`config.mk`:
```
export PLATFORM = asap7
export DESIGN_NAME = rom_loader_flat
export DESIGN_NICKNAME = d
export VERILOG_FILES = /design/src/rtl/rom_loader_if.sv /design/src/rtl/rom_loader.sv /design/src/flat_wrapper.sv
export SDC_FILE = /design/constraint.sdc
export NUM_CORES = 1
export LEC_CHECK = 0
export BUFFER_PORTS_ARGS = -buffer_cell BUFx2_ASAP7_75t_R
export CORE_MARGIN = 2.5
export CORE_UTILIZATION = 25
export CORNER = BC
export DETAILED_ROUTE_END_ITERATION = 16
export PLACE_DENSITY = 0.4
export SKIP_LAST_GASP = 1
export SYNTH_ARGS = -nofsm -noshare
export SYNTH_HDL_FRONTEND = slang
export SYNTH_SLANG_ARGS = --single-unit
```
`constraint.sdc`:
```
# times in ps, capacitances in fF
create_clock -name clock -period 410 [get_ports clock]
set_input_delay 41 -clock clock [delete_from_list [all_inputs] [get_ports clock]]
set_output_delay 41 -clock clock [all_outputs]
set_load 5 [all_outputs]
```
`src/rtl/rom_loader_if.sv`:
```
// Byte-stream input and Wishbone-classic write port of rom_loader.
// master = the loader side, slave = the stream source / memory target side.
interface rom_loader_if;
    logic [7:0]  in_data;
    logic        in_valid;
    logic        in_ready;
    logic        cyc_o;
    logic        strobe_o;
    logic        we_o;
    logic [31:0] addr_o;
    logic [31:0] data_o;
    logic        ack_i;

    modport master (
        input  in_data, in_valid, ack_i,
        output in_ready, cyc_o, strobe_o, we_o, addr_o, data_o
    );

    modport slave (
        output in_data, in_valid, ack_i,
        input  in_ready, cyc_o, strobe_o, we_o, addr_o, data_o
    );
endinterface

```
`src/rtl/rom_loader.sv`:
```
// Packs a little-endian byte stream into 32-bit words and writes NUM_WORDS of them over
// a Wishbone-classic backdoor, holding the cpu in reset until the image is fully loaded.
module rom_loader #(
    parameter logic [31:0] BASE_ADDR = 32'h0,
    parameter int unsigned NUM_WORDS = 64,
    parameter logic [31:0] ADDR_STEP = 32'd4,
    parameter int unsigned TIMEOUT   = 255
) (
    input  logic         clock,
    input  logic         reset,
    input  logic         start,
    rom_loader_if.master bus,
    output logic         busy,
    output logic         done,
    output logic         error,
    output logic         cpu_hold
);

    typedef enum logic [2:0] {
        S_IDLE    = 3'd0,
        S_COLLECT = 3'd1,
        S_WRITE   = 3'd2,
        S_DONE    = 3'd3,
        S_ERR     = 3'd4
    } state_t;

    localparam logic [15:0] LAST_WORD = 16'(NUM_WORDS - 1);
    localparam logic [15:0] LAST_TICK = 16'(TIMEOUT - 1);

    state_t      state_q;
    logic [15:0] word_cnt_q;
    logic [15:0] timer_q;
    logic [1:0]  byte_cnt_q;
    logic [31:0] addr_q;
    logic [31:0] data_q;
    logic [31:0] data_d;
    logic        in_ready_q;
    logic        cyc_q;
    logic        busy_q;
    logic        done_q;
    logic        error_q;
    logic        hold_q;
    logic        accept_s;

    assign accept_s = bus.in_valid && in_ready_q;

    // Merge the incoming byte into its little-endian lane of the word being assembled.
    always_comb begin
        data_d = data_q;
        case (byte_cnt_q)
            2'd0:    data_d[7:0]   = bus.in_data;
            2'd1:    data_d[15:8]  = bus.in_data;
            2'd2:    data_d[23:16] = bus.in_data;
            2'd3:    data_d[31:24] = bus.in_data;
            default: data_d        = data_q;
        endcase
    end

    // Load sequencer; every output is a register so the bus drops the instant reset asserts.
    always_ff @(posedge clock or negedge reset) begin
        if (!reset) begin
            state_q    <= S_IDLE;
            word_cnt_q <= 16'd0;
            timer_q    <= 16'd0;
            byte_cnt_q <= 2'd0;
            addr_q     <= 32'd0;
            data_q     <= 32'd0;
            in_ready_q <= 1'b0;
            cyc_q      <= 1'b0;
            busy_q     <= 1'b0;
            done_q     <= 1'b0;
            error_q    <= 1'b0;
            hold_q     <= 1'b0;
        end else begin
            case (state_q)
                S_IDLE: begin
                    if (start) begin
                        state_q    <= S_COLLECT;
                        word_cnt_q <= 16'd0;
                        byte_cnt_q <= 2'd0;
                        timer_q    <= 16'd0;
                        addr_q     <= BASE_ADDR;
                        error_q    <= 1'b0;
                        busy_q     <= 1'b1;
                        hold_q     <= 1'b1;
                        in_ready_q <= 1'b1;
                    end
                end
                S_COLLECT: begin
                    if (accept_s) begin
                        data_q     <= data_d;
                        byte_cnt_q <= byte_cnt_q + 2'd1;
                        if (byte_cnt_q == 2'd3) begin
                            state_q    <= S_WRITE;
                            in_ready_q <= 1'b0;
                            cyc_q      <= 1'b1;
                            timer_q    <= 16'd0;
                        end
                    end
                end
                S_WRITE: begin
                    // An ack arriving on the final timer tick still completes the write.
                    if (bus.ack_i) begin
                        cyc_q <= 1'b0;
                        if (word_cnt_q == LAST_WORD) begin
                            state_q <= S_DONE;
                            done_q  <= 1'b1;
                            busy_q  <= 1'b0;
                            hold_q  <= 1'b0;
                        end else begin
                            state_q    <= S_COLLECT;
                            word_cnt_q <= word_cnt_q + 16'd1;
                            addr_q     <= addr_q + ADDR_STEP;
                            byte_cnt_q <= 2'd0;
                            in_ready_q <= 1'b1;
                        end
                    end else if (timer_q == LAST_TICK) begin
                        state_q <= S_ERR;
                        cyc_q   <= 1'b0;
                        error_q <= 1'b1;
                        busy_q  <= 1'b0;
                    end else begin
                        timer_q <= timer_q + 16'd1;
                    end
                end
                S_DONE: begin
                    done_q  <= 1'b0;
                    state_q <= S_IDLE;
                end
                S_ERR: begin
                    // cpu_hold stays asserted: a failed image must not be executed.
                    state_q <= S_IDLE;
                end
                default: begin
                    state_q    <= S_IDLE;
                    in_ready_q <= 1'b0;
                    cyc_q      <= 1'b0;
                    busy_q     <= 1'b0;
                    done_q     <= 1'b0;
                end
            endcase
        end
    end

    assign bus.in_ready = in_ready_q;
    assign bus.cyc_o    = cyc_q;
    assign bus.strobe_o = cyc_q;
    assign bus.we_o     = cyc_q;
    assign bus.addr_o   = addr_q;
    assign bus.data_o   = data_q;
    assign busy         = busy_q;
    assign done         = done_q;
    assign error        = error_q;
    assign cpu_hold     = hold_q;

endmodule

```
`src/flat_wrapper.sv`:
```
// flat-port wrapper written by rule: the top's interface ports become plain ports
module rom_loader_flat 
#(
    parameter logic [31:0] BASE_ADDR = 32'h0,
    parameter int unsigned NUM_WORDS = 64,
    parameter logic [31:0] ADDR_STEP = 32'd4,
    parameter int unsigned TIMEOUT   = 255
)
  (clock, reset, start, busy, done, error, cpu_hold, bus_in_data, bus_in_valid, bus_ack_i, bus_in_ready, bus_cyc_o, bus_strobe_o, bus_we_o, bus_addr_o, bus_data_o);
  rom_loader_if bus_i ();
  input  logic clock;
  input  logic reset;
  input  logic start;
  output logic busy;
  output logic done;
  output logic error;
  output logic cpu_hold;
  input wire logic [$bits(bus_i.in_data)-1:0] bus_in_data;
  input wire logic [$bits(bus_i.in_valid)-1:0] bus_in_valid;
  input wire logic [$bits(bus_i.ack_i)-1:0] bus_ack_i;
  output wire logic [$bits(bus_i.in_ready)-1:0] bus_in_ready;
  output wire logic [$bits(bus_i.cyc_o)-1:0] bus_cyc_o;
  output wire logic [$bits(bus_i.strobe_o)-1:0] bus_strobe_o;
  output wire logic [$bits(bus_i.we_o)-1:0] bus_we_o;
  output wire logic [$bits(bus_i.addr_o)-1:0] bus_addr_o;
  output wire logic [$bits(bus_i.data_o)-1:0] bus_data_o;
  assign bus_i.in_data = bus_in_data;
  assign bus_i.in_valid = bus_in_valid;
  assign bus_i.ack_i = bus_ack_i;
  assign bus_in_ready = bus_i.in_ready;
  assign bus_cyc_o = bus_i.cyc_o;
  assign bus_strobe_o = bus_i.strobe_o;
  assign bus_we_o = bus_i.we_o;
  assign bus_addr_o = bus_i.addr_o;
  assign bus_data_o = bus_i.data_o;
  rom_loader #(.BASE_ADDR(BASE_ADDR), .NUM_WORDS(NUM_WORDS), .ADDR_STEP(ADDR_STEP), .TIMEOUT(TIMEOUT)) u_core (.clock(clock), .reset(reset), .start(start), .bus(bus_i), .busy(busy), .done(done), .error(error), .cpu_hold(cpu_hold));
endmodule
```
# Word-level counts from Yosys, hierarchy flattened
# Cells that the tools add are included.
# Widths: inputs -> output; s select.
# totals
regBits,107
latch_bits,0
ramBits,0
mem_bits_ro,0
in_bits,13
output_inout_bits,72
mem_count,0
# classes
add_sub_neg,4
mul,0
div_mod_pow,0
n_lt_le_gt_ge,0
eq_ne,20
n_shift,0
mux,48
n_bitwise,4
n_reduce_logical,23
# op_table
op,count
$mux 16,7
$mux 32,3
$pmux 32 s2,1
$pmux 16 s3,1
$add 16x1->16 const B,2
$add 32x3->32 const B,1
$pmux 16 s2,1
$reduce_and 4->1,6
$mux 1,17
$eq 16x6->1 const B,1
$eq 16x8->1 const B,1
$mux 3,5
$reduce_and 3->1,5
$reduce_and 6->1,2
$mux 2,5
$ne 2x2->1 const B,5
$pmux 3 s3,1
$reduce_or 3->1,3
$ne 2x1->1 const B,4
$eq 3x2->1 const B,2
$ne 3x2->1 const B,2
$pmux 1 s2,3
$pmux 1 s3,2
$pmux 2 s3,1
other kinds (14),18

# Logic depth before layout (Yosys ltp)
# Gate-level depths: netlist of run 1.
# logic_depth
ltp_word,4
ltp_mapped,8
depth_no_buf,5

# Worst setup path before layout of run 1
# OpenSTA, ideal clock, no wires.
# synth_timing
path_kind,reg-to-reg
start,reg u_core.word_cnt_q[1]
end,reg u_core.word_cnt_q[15]
setup_ps,5.2
arrival_time_ps,220.3
required_ps,404.8
path_slack_ps,184.5
path_stages_with_launch,7
n_path_buf,1
period_less_slack_ps,225.5
cell_sequence,DFFASRHQNx1 -> OR4x2 -> OR4x1 -> OR5x1 -> BUFx6f -> OA211x2 -> AO21x2
# synth_between
elab_chain_len,4
elab_cells_between_ends,7
# synth_lines
item,line_no,text
start: declaration,rom_loader.sv:31,logic [15:0] word_cnt_q;
start signal: assignment,rom_loader.sv:112,word_cnt_q <= word_cnt_q + 16'd1;
$add 16x1->16,rom_loader.sv:112,
$mux 16,rom_loader.sv:105,if (word_cnt_q == LAST_WORD) begin
$mux 16,rom_loader.sv:103,if (bus.ack_i) begin
$pmux 16 s2,rom_loader.sv:75,case (state_q)
# Several ways; a longest one is shown, not always the timed one. The select of a mux whose other input is x is not followed.
# A chain may end at the register's enable or synchronous reset.

# Worst setup path in the final report of run 1
# layout_timing
start,reg u_core.state_q[0]
end,reg u_core.addr_q[10] (netlist: u_core.bus.addr_o[10])
# layout_between
elab_chain_len,3
elab_cells_between_ends,8
# layout_lines
item,line_no,text
start: declaration,rom_loader.sv:30,state_t state_q;
start signal: assignment,rom_loader.sv:62,state_q <= S_IDLE;
start signal: assignment,rom_loader.sv:78,state_q <= S_COLLECT;
start signal: assignment,rom_loader.sv:94,state_q <= S_WRITE;
$eq 3x2->1 or $logic_not 3->1 (tied branches),rom_loader.sv:75,
$ne 2x2->1 (no source line) or $reduce_bool 2->1 (tied branches),-,
$reduce_and 4->1 (no source line),-,
end signal: assignment,rom_loader.sv:113,addr_q <= addr_q + ADDR_STEP;
end: declaration,rom_loader.sv:34,logic [31:0] addr_q;
# Several ways; a longest one is shown, not always the timed one.

==> impl_metrics.tcl, run 1 <==
set metrics [dict create \
    status "finished, final reports clean" \
    hold_path.class "in -> reg" \
    slew_violations 0 \
    instances_no_fill 997 \
    pre_cts_ws_ps 121 \
    cp-start-kind "flop" \
    num_antenna_cells 0 \
    num_rows 70 \
    grt-ovfl-total 0 \
    synth_top_area_cell "DFFASRHQNx1" \
    fp.dieH_um 24.2 \
    synth_cell_types 36 \
    vias 6837 \
    dr.pass1.iters 3 \
    start_util 0.255 \
    synthCells 680 \
    reg2reg_to "u_core.bus.addr_o[10]" \
    synth_area_um2 92.5 \
    clk_pin_slew_worst_paths_ps 26 \
    finalNetCount 865 \
    rrSetupSlack_ps 112 \
    relSlewSlack 0.422 \
    syn_area_per_cell_um2 0.136 \
    powerDensity_nw_per_um2 13000 \
    setup_tns_ps 0 \
    worstSkewPairLatency_ps 54 \
    drt_iter0_drc 159 \
    route.detailed.drc 0 \
    r2r_cells 6 \
    cp.required_ps 459 \
    cts_tree "built" \
    period_needed_ps 298 \
    cts_max_level 3 \
    ys_ff_latch 105 \
    p_leak_nw 51.0 \
    boundaryPins 85 \
    cts_buffers 9 \
    finalPower_w 0.00139 \
    grt_max_degree 47 \
    r2r-start "u_core.state_q[0]" \
    via_per_inst 6.86 \
    ir_worst_vdd_mv 2.94 \
    worstHoldStart "bus_in_data[2]" \
    yosysSeqAreaShare 0.430 \
    drive_gt1_frac 0.250 \
    clock_path_buffers 2 \
    min_path_cells 3 \
    wl_um 2420 \
    port_buffers 82 \
    synth_warnings 1 \
    fin_util 0.295 \
    fmax_mhz 3350 \
    fillers 1804 \
    dpl.cell_count 973 \
    end_kind "flop" \
    post_drt_wl_per_cell_um 2.43 \
    clockRootBuffer "BUFx4" \
    synth.top_cell.area_share 0.430 \
    criticalPathCategory "reg -> reg" \
    crit_fanout 14 \
    hold_viol_final 0 \
    yosys-top-cells-area "DFFASRHQNx1 (43%), AO21x1 (5.7%), INVx1 (5.0%), NOR2x1 (4.7%), OR3x1 (3.7%)" \
    dp_hpwl_um 1770 \
    grt_pass1_wl_um 3690 \
    setup_viol 0 \
    place_congestion 0.522 \
    die_area_um2 588 \
    ant_nets 0 \
    worst_clock_skew_ps 5.17 \
    cap_violations 0 \
    holdPathEnd "u_core.bus.data_o[2]" \
    critPathArrivalTime_ps 347 \
    grt_setup_unrepaired "no" \
    setup_ws_ps 112 \
    fin_crit_sh 0.728 \
    critPathLaunch "u_core.state_q[0]" \
    ctsResizeCount 0 \
    cts.sinks 105 \
    grt_pass1_vias 6416 \
    track_usage 0.0495 \
    worst_slew_pin_slew_ps 185 \
    die_w_um 24.2 \
    areaGrowthSynthToFinish_pct 15.6 \
    design.core.area_um2 362 \
]
-- area by class of cell --
class	count	area, µm²	area share
Clock buffer	11	1.17	0.0109
Clock inverter	5	0.481	0.00450
Inverter	106	4.65	0.0435
Multi-Input combinational cell	425	44.8	0.418
Sequential cell	105	39.8	0.372
Tap cell	140	4.08	0.0381
Tie cell	107	4.68	0.0437
Timing Repair Buffer	98	7.38	0.0689
-- layer usage --
metal	vias up	track usage	wire [µm]
M7	-	0	0
M6	0	0	0
M5	0	0.0165	84
M4	60	0.0117	113
M3	216	0.0974	1160
M2	3966	0.115	1060
M1	2595	-	-
-- cells in the final DEF (no fill, tap or decap), types with 2 or more instances in the layout --
cell type    synthesis  routed
TIELOx1              1       2
BUFx2               35      91
NAND2x1             19      19
AND2x2              20      20
AND3x1              38      38
BUFx3                6       6
AND5x1              14      14
OA211x2             16      16
OR3x1               39      39
TIEHIx1              1     105
INVx1              105     105
OR5x1                6       6
OA21x2              21      21
BUFx6f               1       2
AO21x1              60      60
OAI21x1             20      20
OR4x1               32      32
AND4x1              15      15
NAND3x1              2       2
DFFASRHQNx1        105     105
AOI211x1             2       2
OA31x2              14      14
NOR3x1              11      11
AO31x2               8       8
INVx5                0       4
OR2x2               17      17
AO32x1               2       2
AOI21x1              8       8
BUFx4                0       9
NOR2x1              50      50
AO221x1              5       5
-- stage by stage --
step / cell area [µm²] / hold slack [ps]
2_1_floorplan: 97.1 / 24.1
4_1_cts: 107 / 10.2
6_report: 107 / 14.1
5_1_grt: 107 / 10.5
3_5_place_dp: 105 / 39.0
3_3_place_gp: 105 / 38.3
-- cell families (layout without fill, tap and decap cells) --
| logic type | Yosys count | count (layout) | share of synthesized area |
|---|---|---|---|
| flops | 105 | 105 | 0.430 |
| compound gates | 161 | 161 | 0.210 |
| other cells | 2 | 107 | 0.000945 |
| simple gates | 264 | 264 | 0.274 |
| buf+inv | 148 | 220 | 0.0851 |
-- where the power goes --
group          total [W]  switching (W)  internal [W]
registers       0.000493      0.0000815      0.000411
logic           0.000674       0.000418      0.000256
clock network   0.000222       0.000146     0.0000767
total            0.00139       0.000645      0.000744
-- flip-flops by register name (all words and copies together) (netlist names) --
name and cells:
u_core.bus.addr_o 30, u_core.bus.cyc_o 1, u_core.bus.data_o 32, u_core.bus.in_ready 1
u_core.busy 1, u_core.byte_cnt_q 2, u_core.cpu_hold 1, u_core.done 1
u_core.error 1, u_core.state_q 3, u_core.timer_q 16, u_core.word_cnt_q 16
-- cell usage after synthesis (all sizes together) --
| master | number |
|---|---|
| INV | 106 |
| DFFASRHQN | 105 |
| AO21 | 61 |
| NOR2 | 50 |
| BUF | 42 |
| OR3 | 39 |
| AND3 | 38 |
| OR4 | 33 |
| OA21 | 21 |
| AND2 | 20 |
| OAI21 | 20 |
| NAND2 | 19 |
| OR2 | 17 |
| OA211 | 16 |
| AND4 | 15 |
| AND5 | 14 |
| OA31 | 14 |
| NOR3 | 11 |
| AO31 | 8 |
| AOI21 | 8 |
| OR5 | 6 |
| AO221 | 5 |
| AO32 | 2 |
| AOI211 | 2 |
| NAND3 | 2 |
| AO22 | 1 |
| AOI22 | 1 |
| OA22 | 1 |
| OAI22 | 1 |
| TIEHI | 1 |
| TIELO | 1 |
-- worst max path at each step --
stage                     cells after the start                     to  slack [ps]
after global placement                        6  u_core.bus.addr_o[10]         124
after detailed placement                      6  u_core.bus.addr_o[10]         121
after global routing                          6  u_core.bus.addr_o[10]         105
after CTS                                     6  u_core.bus.addr_o[10]         117
final                                         6  u_core.bus.addr_o[10]         112
after floorplan                               6  u_core.word_cnt_q[15]         185
-- timing repair --
item                                   in CTS  in global routing
hold buffers                                8                  0
endpoints found under the hold margin      32                  0
setup buffers                               0                  0
-- critical path, stage by stage (launching register included) --
cell	delay, ps
DFFASRHQNx1	69
AND2x2	40
NAND2x1	39
NOR3x1	44
BUFx3	33
OR3x1	31
OA211x2	30
Power figures use the tool's default switching activity.
==> run 2: changes to the inputs <==
clock period = 300 ps   (was 410 ps; I/O delays follow)
==> run 2 against run 1 <==
Against the previous run:
- critical path depth unchanged
- power up 38%
- cell count is 2.0% higher
- hold slack got worse by 10 ps
- register-to-register slack lost 70 ps
- clock power is 38% higher
- utilization grew 0.44 points
- worst setup slack worse by 70 ps
- count of clock-buffer cells in the layout stayed put
- die area unchanged
- largest cell class unchanged
- highest routed layer unchanged
==> impl_metrics.tcl, run 2 (synthesis gave the netlist of run 1 again) <==
set metrics [dict create \
    status "finished, final reports clean" \
    period_needed_ps 258 \
    grt_max_degree 35 \
    track_usage 0.0491 \
    worstHoldStart "bus_in_data[0]" \
    cts_tree "built" \
    dp_hpwl_um 1750 \
    dr.pass1.iters 2 \
    via_per_inst 6.86 \
    worst_clock_skew_ps 5.76 \
    grt_pass1_wl_um 3660 \
    design.core.area_um2 362 \
    setup_viol 0 \
    num_antenna_cells 0 \
    clk_pin_slew_worst_paths_ps 24 \
    cts.sinks 105 \
    relSlewSlack 0.647 \
    r2r_cells 6 \
    start_util 0.255 \
    place_area_um2 106 \
    min_path_cells 3 \
    post_drt_wl_per_cell_um 2.38 \
    grt_pass1_vias 6412 \
    cp-start-kind "flop" \
    wl_um 2420 \
    setup_tns_ps 0 \
    end_kind "flop" \
    cp.required_ps 338 \
    r2r-start "u_core.state_q[0]" \
    cts_max_level 3 \
    clock_path_buffers 2 \
    drive_gt1_frac 0.267 \
    powerDensity_nw_per_um2 17700 \
    fp.dieH_um 24.2 \
    boundaryPins 85 \
    cap_violations 0 \
    cts_setup_buffers 0 \
    port_buffers 82 \
    design_area_um2 109 \
    die_w_um 24.2 \
    final_cell_mix "INVx1 (105), DFFASRHQNx1 (105), TIEHIx1 (105), BUFx2 (101), AO21x1 (60)" \
    pre_cts_ws_ps 45.0 \
    dpl.cell_count 983 \
    drt_iter0_drc 118 \
    fmax_mhz 3880 \
    route.detailed.drc 0 \
    finalNetCount 885 \
    setup_ws_ps 41.9 \
    cts_buffers 9 \
    rrSetupSlack_ps 42 \
    num_rows 70 \
    place_congestion 0.522 \
    hold_viol_final 0 \
    grt-ovfl-total 0 \
    slew_violations 0 \
    holdPathEnd "u_core.bus.data_o[16]" \
    fillers 1785 \
    die_area_um2 588 \
    hold_path.class "in -> reg" \
    worst_slew_pin_slew_ps 113 \
    vias 6974 \
    worstSkewPairLatency_ps 54 \
    largest_reg_flops 32 \
    reg2reg_to "u_core.timer_q[3]" \
    areaGrowthSynthToFinish_pct 17.4 \
    criticalPathCategory "reg -> reg" \
    instances_no_fill 1017 \
    fin_crit_sh 0.860 \
    grt_setup_unrepaired "no" \
    clockRootBuffer "BUFx4" \
    critPathArrivalTime_ps 297 \
    p_leak_nw 52.5 \
    ir_worst_vdd_mv 4.16 \
    crit_fanout 14 \
    ant_nets 0 \
]
run 2: cell count changes in the layout (fill, tap and decap cells not counted):
cell,before,now
BUFx3,6,17
BUFx2,91,101
BUFx12,0,1
BUFx6f,2,1
BUFx8,1,0
INVx4,0,1
INVx5,4,3
run 2: layer usage:
layer	up-vias	wire length [µm]	track usage
M1	2635	-	-
M2	4031	1060	0.115
M4	60	124	0.0120
M5	0	73	0.0141
M3	248	1170	0.0968
M7	-	0	0
M6	0	0	0
run 2: area by class of cell:
class                           instances  area, µm²  area share
Multi-Input combinational cell        425       44.8       0.412
Tap cell                              140       4.08      0.0376
Clock inverter                          5      0.467     0.00430
Inverter                              106       4.65      0.0428
Tie cell                              107       4.68      0.0431
Clock buffer                           11       1.22      0.0113
Sequential cell                       105       39.8       0.366
Timing Repair Buffer                  118       8.92      0.0822
run 2: stage by stage:
step	power, W	utilization	hold WS (ps)
after floorplan	0.00142	-	13.1
after global placement	0.00164	0.291	38.3
after detailed placement	0.00164	0.291	39.6
after CTS	0.00195	0.299	0.0755
after global routing	0.00201	0.300	0.00645
final	0.00192	0.300	4.01
run 2: worst max path at each step:
stage	end	cells after the start	slack (ps)	from
6_report	u_core.timer_q[3]	6	42	u_core.state_q[0]
5_1_grt	u_core.timer_q[3]	6	32	u_core.state_q[0]
4_1_cts	u_core.timer_q[3]	6	42	u_core.state_q[0]
3_5_place_dp	u_core.timer_q[11]	6	45	u_core.state_q[0]
3_3_place_gp	u_core.timer_q[11]	6	46	u_core.state_q[0]
2_1_floorplan	u_core.word_cnt_q[15]	6	75	u_core.word_cnt_q[1]
run 2: timing repair:
| action | in CTS | in global routing |
|---|---|---|
| resized for setup | 0 | 0 |
| hold buffers | 14 | 4 |
| endpoints found under the hold margin | 50 | 9 |
| endpoints found under the setup margin | 0 | 0 |
run 2: worst max-delay path, stage by stage, from the launching register on:
cell and delay (ps):
DFFASRHQNx1 58, BUFx3 23, NAND2x1 18, OR3x1 34
OA211x2 35, NAND3x1 41, AO221x1 31
run 2: power breakdown:
| part | leakage [nW] | switching (W) | internal (W) | total (W) |
|---|---|---|---|---|
| registers | 11.3 | 0.000108 | 0.000562 | 0.000670 |
| logic | 39.9 | 0.000580 | 0.000362 | 0.000942 |
| clock network | 1.32 | 0.000195 | 0.000112 | 0.000307 |
==> run 3: changes to the inputs <==
CORE_UTILIZATION = 24   (was 25)
PLACE_DENSITY = 0.39   (was 0.4)
==> run 3 against run 2 <==
Against the previous run:
- fmax rose by 1.9%
- worst setup slack improved by 4.8 ps
- critical path type unchanged
- clock power fell by 4%
- cell area fell by 0.17%
- register-to-register slack improved by 5 ps
- sequential share of layout area rose by 0.064 points
- critical endpoint is now u_core.word_cnt_q[15]
==> impl_metrics.tcl, run 3 (synthesis gave the netlist of run 1 again) <==
set metrics [dict create \
    status "finished, final reports clean" \
    min_path_cells 3 \
    drt_iter0_drc 180 \
    cp.depth 5 \
    powerDensity_nw_per_um2 17600 \
    fmax_mhz 3950 \
    grt_pass1_vias 6272 \
    p_seq_frac 0.350 \
    comb_power_share 0.495 \
    track_usage 0.0487 \
    cp-start-kind "flop" \
    dp_hpwl_um 1790 \
    finalNetCount 883 \
    cts.sinks 105 \
    grt_pass1_wl_um 3720 \
    boundaryPins 85 \
    critPathMaxStageDelay_ps 58 \
    vias 6946 \
    rrSetupSlack_ps 47 \
    hold_buffers 16 \
    drive_gt1_frac 0.265 \
    cts_setup_buffers 0 \
    critPathLaunch "u_core.word_cnt_q[1]" \
    p_sw_w 0.000880 \
    grt_max_degree 55 \
    ant_nets 0 \
    swShare 0.461 \
    num_antenna_cells 0 \
    worstHoldStart "bus_in_data[3]" \
    post_drt_wl_per_cell_um 2.42 \
    clk_pin_slew_worst_paths_ps 24 \
    relSlewSlack 0.640 \
    finalPower_w 0.00191 \
    cp_cell_sequence "OR4x2, OR4x1, OR5x1, OA211x2, AO21x2" \
    cts_buffers 9 \
    largest_reg_flops 32 \
    fp.dieH_um 24.6 \
    port_buffers 82 \
    clockRootBuffer "BUFx4" \
    hold_path.class "in -> reg" \
    crit_fanout 9 \
    fin_crit_sh 0.844 \
    design.core.area_um2 375 \
    ctsResizeCount 0 \
    via_per_inst 6.83 \
    criticalPathCategory "reg -> reg" \
    slowest_stage "OR5x1" \
    clkPwrFrac 0.155 \
    dr.pass1.iters 4 \
    setup_tns_ps 0 \
    die_w_um 24.6 \
    slew_violations 0 \
    grt_setup_unrepaired "no" \
    worstSkewPairLatency_ps 55 \
    critPathTopFamily "simple AND/OR/NAND/NOR gates" \
    period_needed_ps 253 \
    setup_viol 0 \
    worst_clock_skew_ps 5.19 \
    start_util 0.247 \
    num_rows 71 \
    cts_max_level 3 \
    place_congestion 0.535 \
    critPathArrivalTime_ps 304 \
    ir_worst_vdd_mv 4.21 \
    worst_slew_pin_slew_ps 115 \
    clock_path_buffers 2 \
    hold_viol_final 0 \
    r2r_cells 5 \
    holdPathEnd "u_core.bus.data_o[27]" \
    final_cell_mix "INVx1 (105), DFFASRHQNx1 (105), TIEHIx1 (105), BUFx2 (103), AO21x1 (60)" \
    p_int_w 0.00103 \
    wl_um 2470 \
    p_leak_nw 52.1 \
    grt-ovfl-total 0 \
    route.detailed.drc 0 \
    cap_violations 0 \
    r2r-start "u_core.word_cnt_q[1]" \
    path_buf_inv 0 \
    die_area_um2 607 \
    reg2reg_to "u_core.word_cnt_q[15]" \
    cp.required_ps 351 \
    areaGrowthSynthToFinish_pct 17.2 \
    cts_tree "built" \
    end_kind "flop" \
]
## run 3: worst max-delay path by stage
stage | to | slack [ps]
floorplan | u_core.word_cnt_q[15] | 75
global placement | u_core.word_cnt_q[15] | 53
global route | u_core.word_cnt_q[15] | 42
finish | u_core.word_cnt_q[15] | 47
detailed placement | u_core.word_cnt_q[15] | 50
CTS | u_core.word_cnt_q[15] | 48
## run 3: worst reg2reg max path, delay by kind of cell (launching register included)
kind             cells  stage delay (ps)
AND/OR/NAND/NOR      3              141
AO/OA/AOI/OAI        2               54
flip-flops           1               57
## run 3: metal layers
layer	routed length, µm	track usage	vias up
M4	124	0.0137	69
M5	96	0.0182	0
M6	0	0	0
M7	0	0	-
M3	1150	0.0909	234
M2	1100	0.115	4012
M1	-	-	2631
## run 3: layout make-up
class                      instances  area [µm²]
timing repair buffer             116        8.79
sequential                       105        39.8
inverter                         106        4.65
fill                            1825         266
tie                              107        4.68
clock buffer                      12        1.24
tap                              142        4.14
multi-input combinational        425        44.8
clock inverter                     4       0.335
## run 3: per-stage QoR
stage / util / cells / area, µm² / setup WS [ps] / hold WS [ps]
5_1_grt: 0.289 / 1017 / 108 / 41.9 / 0.672
3_3_place_gp: 0.281 / 982 / 105 / 53.2 / 37.8
6_report: 0.289 / 1017 / 108 / 46.8 / 4.08
2_1_floorplan: - / 785 / 97.1 / 74.5 / 13.1
3_5_place_dp: 0.281 / 982 / 105 / 49.6 / 37.9
4_1_cts: 0.289 / 1014 / 108 / 47.8 / 0.119
## run 3: power groups by stage
stage / Combinational [W] / Sequential (W) / Clock [W]
detailed placement: 0.000953 / 0.000683 / 0
global placement: 0.000955 / 0.000682 / 0
floorplan: 0.000765 / 0.000658 / 0
finish: 0.000945 / 0.000668 / 0.000296
global route: 0.000999 / 0.000678 / 0.000323
CTS: 0.000960 / 0.000669 / 0.000307
